===== config.mk =====
export PLATFORM = asap7
export DESIGN_NAME = uart_tx_core
export DESIGN_NICKNAME = d
export VERILOG_FILES = /design/src/rtl/uart_tx_core.sv
export SDC_FILE = /design/constraint.sdc
export NUM_CORES = 1
export LEC_CHECK = 0
export ABC_AREA = 0
export BUFFER_PORTS_ARGS = -buffer_cell BUFx2_ASAP7_75t_R
export CAP_MARGIN = 0
export CORE_UTILIZATION = 59
export CORNER = BC
export DETAILED_ROUTE_END_ITERATION = 10
export GPL_ROUTABILITY_DRIVEN = 0
export PLACE_DENSITY_LB_ADDON = 0.1
export SYNTH_ARGS = -nofsm -noshare
export SYNTH_HDL_FRONTEND = slang
export SYNTH_SLANG_ARGS = --single-unit

===== constraint.sdc =====
# times in ps, capacitances in fF
create_clock -name clk -period 271 [get_ports clk]
set_input_delay 54.2 -clock clk [delete_from_list [all_inputs] [get_ports clk]]
set_output_delay 54.2 -clock clk [all_outputs]
set_load 5 [all_outputs]

===== src/rtl/uart_tx_core.sv =====
// uart_tx_core -- transmit half of a UART.
// Serialises one parallel word per request into a frame of
// start(0) / data LSB first / optional parity / stop(1) on TX_OUT.
// Every bit lasts Prescale clk cycles, and the baud divider is internal.
// Ports:
//   clk        system clock, all logic on the rising edge
//   rst        synchronous, active-low reset
//   P_DATA     word to send, sampled on accept
//   Data_Valid request, accepted when the core is idle
//   PAR_EN     1 = append a parity bit, sampled on accept
//   PAR_TYP    0 = even, 1 = odd parity, sampled on accept
//   Prescale   clk cycles per bit (0 and 1 are treated as 2), sampled on accept
//   TX_OUT     registered serial line, idles high
//   busy       registered, high for the whole frame (start through stop)
module uart_tx_core #(
   parameter int unsigned DATA_WIDTH = 8,
   parameter int unsigned PRESCALE_W = 6
) (
   input  logic                  clk,
   input  logic                  rst,
   input  logic [DATA_WIDTH-1:0] P_DATA,
   input  logic                  Data_Valid,
   input  logic                  PAR_EN,
   input  logic                  PAR_TYP,
   input  logic [PRESCALE_W-1:0] Prescale,
   output logic                  TX_OUT,
   output logic                  busy
);

   localparam int unsigned BIT_W = (DATA_WIDTH > 1) ? $clog2(DATA_WIDTH) : 1;

   typedef enum logic [2:0] {
      IDLE   = 3'd0,
      START  = 3'd1,
      DATA   = 3'd2,
      PARITY = 3'd3,
      STOP   = 3'd4
   } state_t;

   state_t                 state_q,    state_d;
   logic                   tx_q,       tx_d;
   logic                   busy_q,     busy_d;
   logic [PRESCALE_W-1:0]  edge_cnt_q, edge_cnt_d;
   logic [BIT_W-1:0]       bit_cnt_q,  bit_cnt_d;
   logic [DATA_WIDTH-1:0]  data_q,     data_d;
   logic                   par_en_q,   par_en_d;
   logic                   par_bit_q,  par_bit_d;
   logic [PRESCALE_W-1:0]  presc_q,    presc_d;
   logic                   period_end;

   assign period_end = (edge_cnt_q == (presc_q - PRESCALE_W'(1)));

   always_comb begin
      state_d    = state_q;
      edge_cnt_d = edge_cnt_q;
      bit_cnt_d  = bit_cnt_q;
      data_d     = data_q;
      par_en_d   = par_en_q;
      par_bit_d  = par_bit_q;
      presc_d    = presc_q;
      tx_d       = 1'b1;
      busy_d     = 1'b0;

      case (state_q)
         IDLE: begin
            edge_cnt_d = '0;
            bit_cnt_d  = '0;
            if (Data_Valid) begin
               data_d    = P_DATA;
               par_en_d  = PAR_EN;
               par_bit_d = PAR_TYP ? ~^P_DATA : ^P_DATA;
               presc_d   = (Prescale < PRESCALE_W'(2)) ? PRESCALE_W'(2) : Prescale;
               state_d   = START;
            end
         end
         START: begin
            edge_cnt_d = period_end ? '0 : edge_cnt_q + PRESCALE_W'(1);
            if (period_end) begin
               bit_cnt_d = '0;
               state_d   = DATA;
            end
         end
         DATA: begin
            edge_cnt_d = period_end ? '0 : edge_cnt_q + PRESCALE_W'(1);
            if (period_end) begin
               if (bit_cnt_q == BIT_W'(DATA_WIDTH - 1)) begin
                  state_d = par_en_q ? PARITY : STOP;
               end else begin
                  bit_cnt_d = bit_cnt_q + BIT_W'(1);
               end
            end
         end
         PARITY: begin
            edge_cnt_d = period_end ? '0 : edge_cnt_q + PRESCALE_W'(1);
            if (period_end) state_d = STOP;
         end
         STOP: begin
            edge_cnt_d = period_end ? '0 : edge_cnt_q + PRESCALE_W'(1);
            if (period_end) state_d = IDLE;
         end
         default: begin
            state_d    = IDLE;
            edge_cnt_d = '0;
            bit_cnt_d  = '0;
         end
      endcase

      // Outputs are decoded from the next state so the registered TX_OUT/busy
      // change on the same edge as the state register.
      case (state_d)
         START: begin
            tx_d   = 1'b0;
            busy_d = 1'b1;
         end
         DATA: begin
            tx_d   = data_q[bit_cnt_d];
            busy_d = 1'b1;
         end
         PARITY: begin
            tx_d   = par_bit_q;
            busy_d = 1'b1;
         end
         STOP: begin
            tx_d   = 1'b1;
            busy_d = 1'b1;
         end
         default: begin
            tx_d   = 1'b1;
            busy_d = 1'b0;
         end
      endcase
   end

   always_ff @(posedge clk) begin
      if (!rst) begin
         state_q    <= IDLE;
         tx_q       <= 1'b1;
         busy_q     <= 1'b0;
         edge_cnt_q <= '0;
         bit_cnt_q  <= '0;
         data_q     <= '0;
         par_en_q   <= 1'b0;
         par_bit_q  <= 1'b0;
         presc_q    <= '0;
      end else begin
         state_q    <= state_d;
         tx_q       <= tx_d;
         busy_q     <= busy_d;
         edge_cnt_q <= edge_cnt_d;
         bit_cnt_q  <= bit_cnt_d;
         data_q     <= data_d;
         par_en_q   <= par_en_d;
         par_bit_q  <= par_bit_d;
         presc_q    <= presc_d;
      end
   end

   assign TX_OUT = tx_q;
   assign busy   = busy_q;

endmodule


# --- After elaboration in Yosys (flattened, before gate mapping) ---
# Cells that the tools add are included.
totals:
  reg_bits: 30
  inputBits: 19
  output_inout_bits: 2
  word_cells: 52
op_classes:
  add_sub_neg: 3
  order_cmp: 2
  n_eq_ne: 10
  n_mux: 18
  n_bitwise: 2
  n_reduce_logical: 8
ops:
  columns: ["cell", "count"]
  rows:
  - ["$mux 3", 10]
  - ["$pmux 3 s5", 1]
  - ["$eq 3x2->1 const B", 4]
  - ["$eq 3x3->1 const B", 3]
  - ["$pmux 3 s3", 1]
  - ["$reduce_or 4->1", 2]
  - ["$reduce_xnor 8->1", 1]
  - ["$reduce_xor 8->1", 1]
  - ["$add 6x1->6 const B", 1]
  - ["$eq 3x1->1 const B", 2]
  - ["$eq 6x6->1", 1]
  - ["$lt 6x2->1 const B", 1]
  - ["$mux 6", 1]
  - ["$sub 6x1->6 const B", 1]
  - ["$lt 3x4->1 const B", 1]
  - ["$add 3x1->3 const B", 1]
  - ["$bmux 1 s3", 1]
  - ["$logic_not 3->1", 1]
  - ["$mux 1", 3]
  - ["$pmux 1 s3", 1]
  - ["$reduce_or 3->1", 1]
  - ["$not 1->1", 2]
  - ["$reduce_and 2->1", 1]
  - ["$reduce_or 2->1", 1]

# --- Logic depth before layout (Yosys ltp) ---
# Gate-level depths: netlist (run 1).
depth:
  word_depth: 7
  depth_mapped: 9
  ltp_nobuf: 8

# --- Least setup slack after synthesis (run 1) ---
# No wires, ideal clock.
synth_timing:
  path_kind: "reg2reg"
  from: "register presc_q[0]"
  to: "register tx_q, in the netlist TX_OUT"
  setup_time_ps: 12.2
  arrival_time_ps: 244.8
  required_time_ps: 258.8
  path_slack_ps: 14.0
  path_stages_with_launch: 10
  path_buffers: 1
  period_less_slack_ps: 257.0
  cell_sequence: "DFFHQNx1 -> AND4x1 -> XNOR2x2 -> OA211x2 -> BUFx6f -> OR5x1 -> OA211x2 -> OR4x1 -> AOI211x1 -> AOI211x1"
synth_via:
  elab_chain_len: 7
  elab_cells_between_ends: 16
  classes_between: "add/sub (1); eq/ne (4); mux (11)"
synth_lines:
  columns: ["element", "line", "rtl"]
  rows:
  - ["start, declared", "48", "logic [PRESCALE_W-1:0] presc_q, presc_d;"]
  - ["start signal, assigned", "154", "presc_q <= presc_d;"]
  - ["$sub 6x1->6 *", "51", "assign period_end = (edge_cnt_q == (presc_q - PRESCALE_W'(1)));"]
  - ["$eq 6x6->1 *", "51", null]
  - ["$mux 3, on equally long branches", "78, 85", null]
  - ["$pmux 3 s3", "64", "case (state_q)"]
  - ["$bmux 1 s3", "116", "tx_d = data_q[bit_cnt_d];"]
  - ["$mux 1 (implied by the code)", "116", null]
  - ["$pmux 1 s3 *", "110", "case (state_d)"]
  - ["end signal, assigned", "147", "tx_q <= tx_d;"]
  - ["end, declared", "41", "logic tx_q, tx_d;"]
# Mark *: on every way between the ends. The rest lies on a longest branch, timed or not. The select of a mux whose other input is x is not followed.
# A chain may end at the register's enable or synchronous reset.

# --- Worst setup path after layout (run 1) ---
layout_timing:
  from: "register presc_q[2]"
  to: "register tx_q, in the netlist TX_OUT"
# Same word-level chain as after synthesis.

==> results of run 1 <==
-- sequential cells by signal (all words and copies together), names as in the netlist --
register and cells:
data_q 8, state_q 3, bit_cnt_q 3, presc_q 6
par_en_q 1, edge_cnt_q 6, par_bit_q 1, busy 1
TX_OUT 1
-- cell families after synthesis --
family,after synthesis
AOI/OAI and AO/OA,41
and+or+nand+nor,79
xor gates and xnor gates,18
DFF,30
buffers and inverters,28
-- layer usage --
metal	share of wire	routed length [um]	vias up
M1	-	-	722
M2	0.39	171	959
M3	0.49	214	74
M4	0.085	37	12
M5	0.023	10	0
M6	0	0	0
M7	0	0	-
-- worst paths after layout --
check | start | endpoint | cells after the start
setup / recovery | presc_q[2]$_SDFFE_PN0P_ | TX_OUT$_SDFF_PN1_ | 9
hold / removal | PAR_EN | par_en_q$_SDFFE_PN0P_ | 2
setup reg to reg | presc_q[2]$_SDFFE_PN0P_ | TX_OUT$_SDFF_PN1_ | 9
hold reg to reg | par_bit_q$_SDFFE_PN0P_ | TX_OUT$_SDFF_PN1_ | 2
-- cell type report --
cell class | count | area (sq um) | share of cell area
clock buffers | 8 | 0.714 | 0.0245
inverters | 19 | 0.831 | 0.0285
multi-input cells | 138 | 15.7 | 0.538
flip-flops and latches | 30 | 8.75 | 0.300
well taps | 48 | 1.40 | 0.0479
repair buffers | 24 | 1.81 | 0.0619
-- power by group --
| group | switching [mW] | internal (mW) | leakage, nW |
|---|---|---|---|
| combinational | 0.0589 | 0.0644 | 12.7 |
| clock | 0.0581 | 0.0513 | 0.478 |
| sequential | 0.0116 | 0.183 | 4.84 |
-- placed cells by master (no fill, tap or decap), types with 3 or more instances in the layout --
cell,netlist,final
AOI211x1,3,3
NAND2x1,19,19
DFFHQNx1,30,30
OR3x1,12,12
XOR2x2,6,6
OAI21x1,3,3
NOR3x1,4,4
BUFx4f,0,3
AND2x2,9,9
OR4x1,6,6
AND3x1,8,8
NOR2x1,10,10
OR2x2,6,6
INVx1,19,19
BUFx3,1,4
AOI21x1,3,3
OA211x2,18,18
OA21x2,5,5
XNOR2x2,12,12
BUFx2,7,25
==> impl_metrics.py, run 1 <==
metrics = {
    "run_status": {
        "status": "completed",
    },
    "timing": {
        "hold_viol": 0,
        "clock_skew_ps": 2.62,
        "max_freq_ghz": 3.85,
        "fin_ws_ps": 11.2,
        "min_period_ps": 260,
        "setup_tns_ps": 0,
        "finalSetupViolCount": 0,
        "rsz0062_at_grt": "no",
        "slew_headroom": 0.773,
        "maxSlewViolCount": 0,
        "holdWs_ps": 36.2,
        "tightest_slew_ps": 72.7,
        "fin_crit_sh": 0.959,
    },
    "yosys": {
        "synth_comb_area_leader": "simple AND/OR/NAND/NOR gates",
        "syn_inst": 196,
        "synth_xor_area_frac": 0.111,
        "synthFlopType": "DFFHQNx1",
        "avgSynthCellArea_sq_um": 0.133,
        "yosysTopAreaCellShare": 0.336,
        "synth_nets": 215,
        "syn_area_sq_um": 26.0,
        "synth.most_common_cell": "DFFHQNx1",
        "yosysSeqAreaShare": 0.336,
        "async_flop_share": 0,
        "synth_area_leader_cell": "DFFHQNx1",
        "ys_types": 31,
        "synth_compound_area_frac": 0.206,
        "synth_top_cells_by_count": "DFFHQNx1 (30), INVx1 (19), NAND2x1 (19)",
        "ys_ff_latch": 30,
        "ys_top_cells_by_area": "DFFHQNx1 (34%), OA211x2 (8.1%), XNOR2x2 (7.4%)",
        "synth_simple_gate_area_share": 0.286,
        "synth_fa_ha_area_frac": 0,
        "yosysWarnings": 1,
    },
    "floorplan": {
        "die_w_um": 8.64,
        "die_area_sq_um": 74.7,
        "rows": 24,
        "ios": 21,
        "core_area_sq_um": 42.7,
        "die_y_um": 8.64,
        "initial_core_util": 0.610,
    },
    "clock_tree": {
        "cts-root-buf": "BUFx2",
        "clkLatencyLatePin_ps": 36,
        "clock_path_buffers": 2,
        "post_cts_resized": 0,
        "cts_buffers": 5,
        "cts_tree": "built",
        "cts.sinks": 30,
        "ctsHoldBuffers": 0,
        "post-cts-setup-buffer-count": 0,
        "clkTransAtPathRegs_ps": 21,
        "htreeDepth": 2,
    },
    "final_layout": {
        "drive_above_1_share": 0.434,
        "nNetsFinal": 237,
        "syn_to_final_growth_pct": 12.2,
        "nFillCells": 224,
        "final_cells": 267,
        "post-route-cell-area_sq_um": 29.2,
        "fin_util": 0.684,
        "diodes": 0,
    },
    "placement": {
        "io_buffers": 20,
        "post-place-ws_ps": 12.7,
        "dp.cells": 259,
        "place_area_sq_um": 28.5,
        "dp_hpwl_um": 326,
    },
    "setup_path": {
        "crit_arrival_ps": 286,
        "rrSetupSlack_ps": 11,
        "worstSetupStartpointType": "flip-flop",
        "crit_type": "reg -> reg",
        "worstPathCellList": "AND4x1 -> XNOR2x2 -> OA211x2 -> BUFx3 -> OA31x2 -> OR2x2 -> AND2x2 -> OA22x2 -> AOI211x1",
        "slowest_delay_ps": 51,
        "critical-path-top-delay-family": "compound AO/OA/AOI/OAI gates",
        "cp-end-kind": "flip-flop",
        "crit_path_top_delay_cell": "DFFHQNx1",
        "critPathRequiredTime_ps": 297,
        "crit_fanout": 7,
        "crit_buf_inv": 1,
    },
    "global_route": {
        "use_m3": 0.152,
        "grt_pass1_vias": 1714,
        "gr-usage-m4": 0.0316,
        "grt_max_degree": 30,
        "gr-total-overflow": 0,
        "grtUsageTotal": 0.0768,
        "m2_usage": 0.167,
        "grt_busiest_layer": "M2",
        "grt_pass1_wl_um": 752,
    },
    "route": {
        "post_drt_via_cell_ratio": 6.62,
        "antenna_left": 0,
        "vias": 1767,
        "wl_per_cell_um": 1.63,
        "wl_um": 434,
        "first_pass_iters": 2,
        "drc": 0,
        "drt_iter0_drc": 32,
    },
    "power_and_ir_drop": {
        "ir_drop_mv": 2.92,
        "power_density_mw_per_mm2": 14600,
        "p_total_uw": 427,
        "leakagePower_nw": 18.0,
    },
    "run": {
        "maxCapViolCount": 0,
    },
    "worst_hold_path": {
        "hp-class": "in -> reg",
    },
}
Note: power is estimated with default switching activity, not from simulation.
==> inputs of run 2 (changes only) <==
CORE_UTILIZATION = 50   (was 59)
SETUP_SLACK_MARGIN = 50.0   (was not set)
==> impl_metrics.py, run 2 (synthesis results as in run 1) <==
metrics = {
    "run_status": {
        "status": "completed",
    },
    "clock_tree": {
        "cts.sinks": 30,
        "ctsHoldBuffers": 0,
        "clock_path_buffers": 2,
        "clkTransAtPathRegs_ps": 21,
        "cts_buffers": 5,
        "htreeDepth": 2,
        "clkLatencyLatePin_ps": 37,
        "cts-root-buf": "BUFx2",
        "cts_tree": "built",
    },
    "route": {
        "antenna_left": 0,
        "drt_iter0_drc": 22,
        "first_pass_iters": 3,
        "post_drt_via_cell_ratio": 6.46,
        "wl_per_cell_um": 1.62,
        "vias": 1808,
        "wl_um": 453,
        "drc": 0,
    },
    "global_route": {
        "grtUsageTotal": 0.0689,
        "grt_pass1_vias": 1749,
        "grt_max_degree": 30,
        "grt_pass1_wl_um": 768,
        "gr-total-overflow": 0,
    },
    "timing": {
        "slew_headroom": 0.781,
        "tightest_slew_ps": 70.0,
        "hold_viol": 0,
        "min_period_ps": 247,
        "clock_skew_ps": 2.83,
        "maxSlewViolCount": 0,
        "rsz0062_at_grt": "yes",
        "finalSetupViolCount": 0,
        "setup_tns_ps": 0,
        "fin_crit_sh": 0.910,
        "max_freq_ghz": 4.05,
    },
    "placement": {
        "dp.cells": 264,
        "io_buffers": 20,
        "dp_hpwl_um": 331,
    },
    "final_layout": {
        "nFillCells": 264,
        "drive_above_1_share": 0.478,
        "final_cell_mix": "DFFHQNx1 (28), BUFx2 (26), INVx1 (19), NAND2x1 (19), OA211x2 (18)",
        "fin_util": 0.612,
        "largest_reg_flops": 8,
        "final_cells": 280,
        "top_regs": "data_q: 8 flops, edge_cnt_q: 6 flops, presc_q: 6 flops",
        "diodes": 0,
        "top_register": "data_q",
        "nNetsFinal": 246,
        "syn_to_final_growth_pct": 18.7,
        "final_common_cell": "DFFHQNx1",
    },
    "power_and_ir_drop": {
        "p_sw_uw": 135,
        "pwr-share-seq": 0.424,
        "power_density_mw_per_mm2": 14900,
        "ir_drop_mv": 3.28,
        "clkPwrFrac": 0.265,
        "p_sw_frac": 0.295,
        "p_int_uw": 323,
        "leakagePower_nw": 19.7,
        "comb_power_share": 0.311,
    },
    "setup_path": {
        "r2r_cells": 8,
        "slowest_delay_ps": 50,
        "crit_type": "reg -> reg",
        "worstPathCellList": "AND4x1 -> XNOR2x2 -> OA211x2 -> OR5x1 -> OA211x2 -> OR4x1 -> AOI211x1 -> AOI211x1",
        "rrSetupSlack_ps": 24,
        "crit_path_top_delay_cell": "DFFHQNx2",
        "crit_fanout": 7,
        "crit_arrival_ps": 282,
        "r2r_end": "TX_OUT$_SDFF_PN1_",
        "critPathRequiredTime_ps": 306,
        "worstSetupStartpointType": "flip-flop",
        "worst_r2r_startpoint": "presc_q[0]$_SDFFE_PN0P_",
        "cp-end-kind": "flip-flop",
    },
    "floorplan": {
        "rows": 26,
        "die_w_um": 9.21,
        "die_y_um": 9.21,
        "core_area_sq_um": 50.4,
        "die_area_sq_um": 84.9,
        "ios": 21,
        "initial_core_util": 0.516,
    },
    "run": {
        "maxCapViolCount": 0,
    },
    "worst_hold_path": {
        "hp-class": "in -> reg",
        "hold-path-endpoint": "par_en_q$_SDFFE_PN0P_",
        "min_path_cells": 2,
        "holdCritStartpoint": "PAR_EN",
    },
}
## run 2: critical path: cells and delay by family (launching register included)
family,cells,cell delay [ps]
AOI/OAI and AO/OA,4,83
DFF,1,50
xor gates and xnor gates,1,26
and+or+nand+nor,3,85
## run 2: routing by layer
metal	GRT usage	up-vias	share of wire	routed length, um
M7	0	-	0	0
M6	0	0	0	0
M5	0.0238	0	0.031	14
M4	0.0219	16	0.053	24
M3	0.135	70	0.47	213
M2	0.153	979	0.44	200
M1	-	743	-	-
## run 2: what timing repair did
item / CTS / global route
gates cloned: 1 / 0
resized for setup: 4 / 3
endpoints found under the setup margin: 6 / 11
pin swaps: 4 / 3
setup buffers: 6 / 1
## run 2: final cells by class
cell class	count	area, sq um	area share
multi-input cells	139	16.3	0.529
flip-flops and latches	30	8.78	0.284
repair buffers	32	2.62	0.0850
well taps	52	1.52	0.0491
inverters	19	0.831	0.0269
clock buffers	8	0.787	0.0255
## run 2: power groups by stage
stage          clock network, mW  registers [mW]  logic (mW)
2_1_floorplan                  0           0.199       0.109
3_3_place_gp                   0           0.201       0.121
3_5_place_dp                   0           0.201       0.122
4_1_cts                    0.123           0.195       0.139
5_1_grt                    0.128           0.195       0.148
6_report                   0.121           0.194       0.143
## run 2: worst max path at each step
stage                            startpoint                end  slack, ps  cells after the start
floorplan           presc_q[1]$_SDFFE_PN0P_  TX_OUT$_SDFF_PN1_         19                      9
global placement    presc_q[3]$_SDFFE_PN0P_  TX_OUT$_SDFF_PN1_         17                      8
detailed placement  presc_q[3]$_SDFFE_PN0P_  TX_OUT$_SDFF_PN1_         14                      8
CTS                 presc_q[0]$_SDFFE_PN0P_  TX_OUT$_SDFF_PN1_         25                      8
global route        presc_q[2]$_SDFFE_PN0P_  TX_OUT$_SDFF_PN1_         20                      9
finish              presc_q[0]$_SDFFE_PN0P_  TX_OUT$_SDFF_PN1_         24                      8
## run 2: stage by stage
step,power [mW],hold WS (ps),setup slack [ps],cell area (sq um)
after floorplan,0.308,47.9,18.9,26.1
after global placement,0.322,49.9,17.1,28.7
after detailed placement,0.323,50.5,14.4,28.7
after CTS,0.456,35.2,25.3,30.5
after global routing,0.472,33.4,20.1,30.9
final,0.459,35.7,24.3,30.9
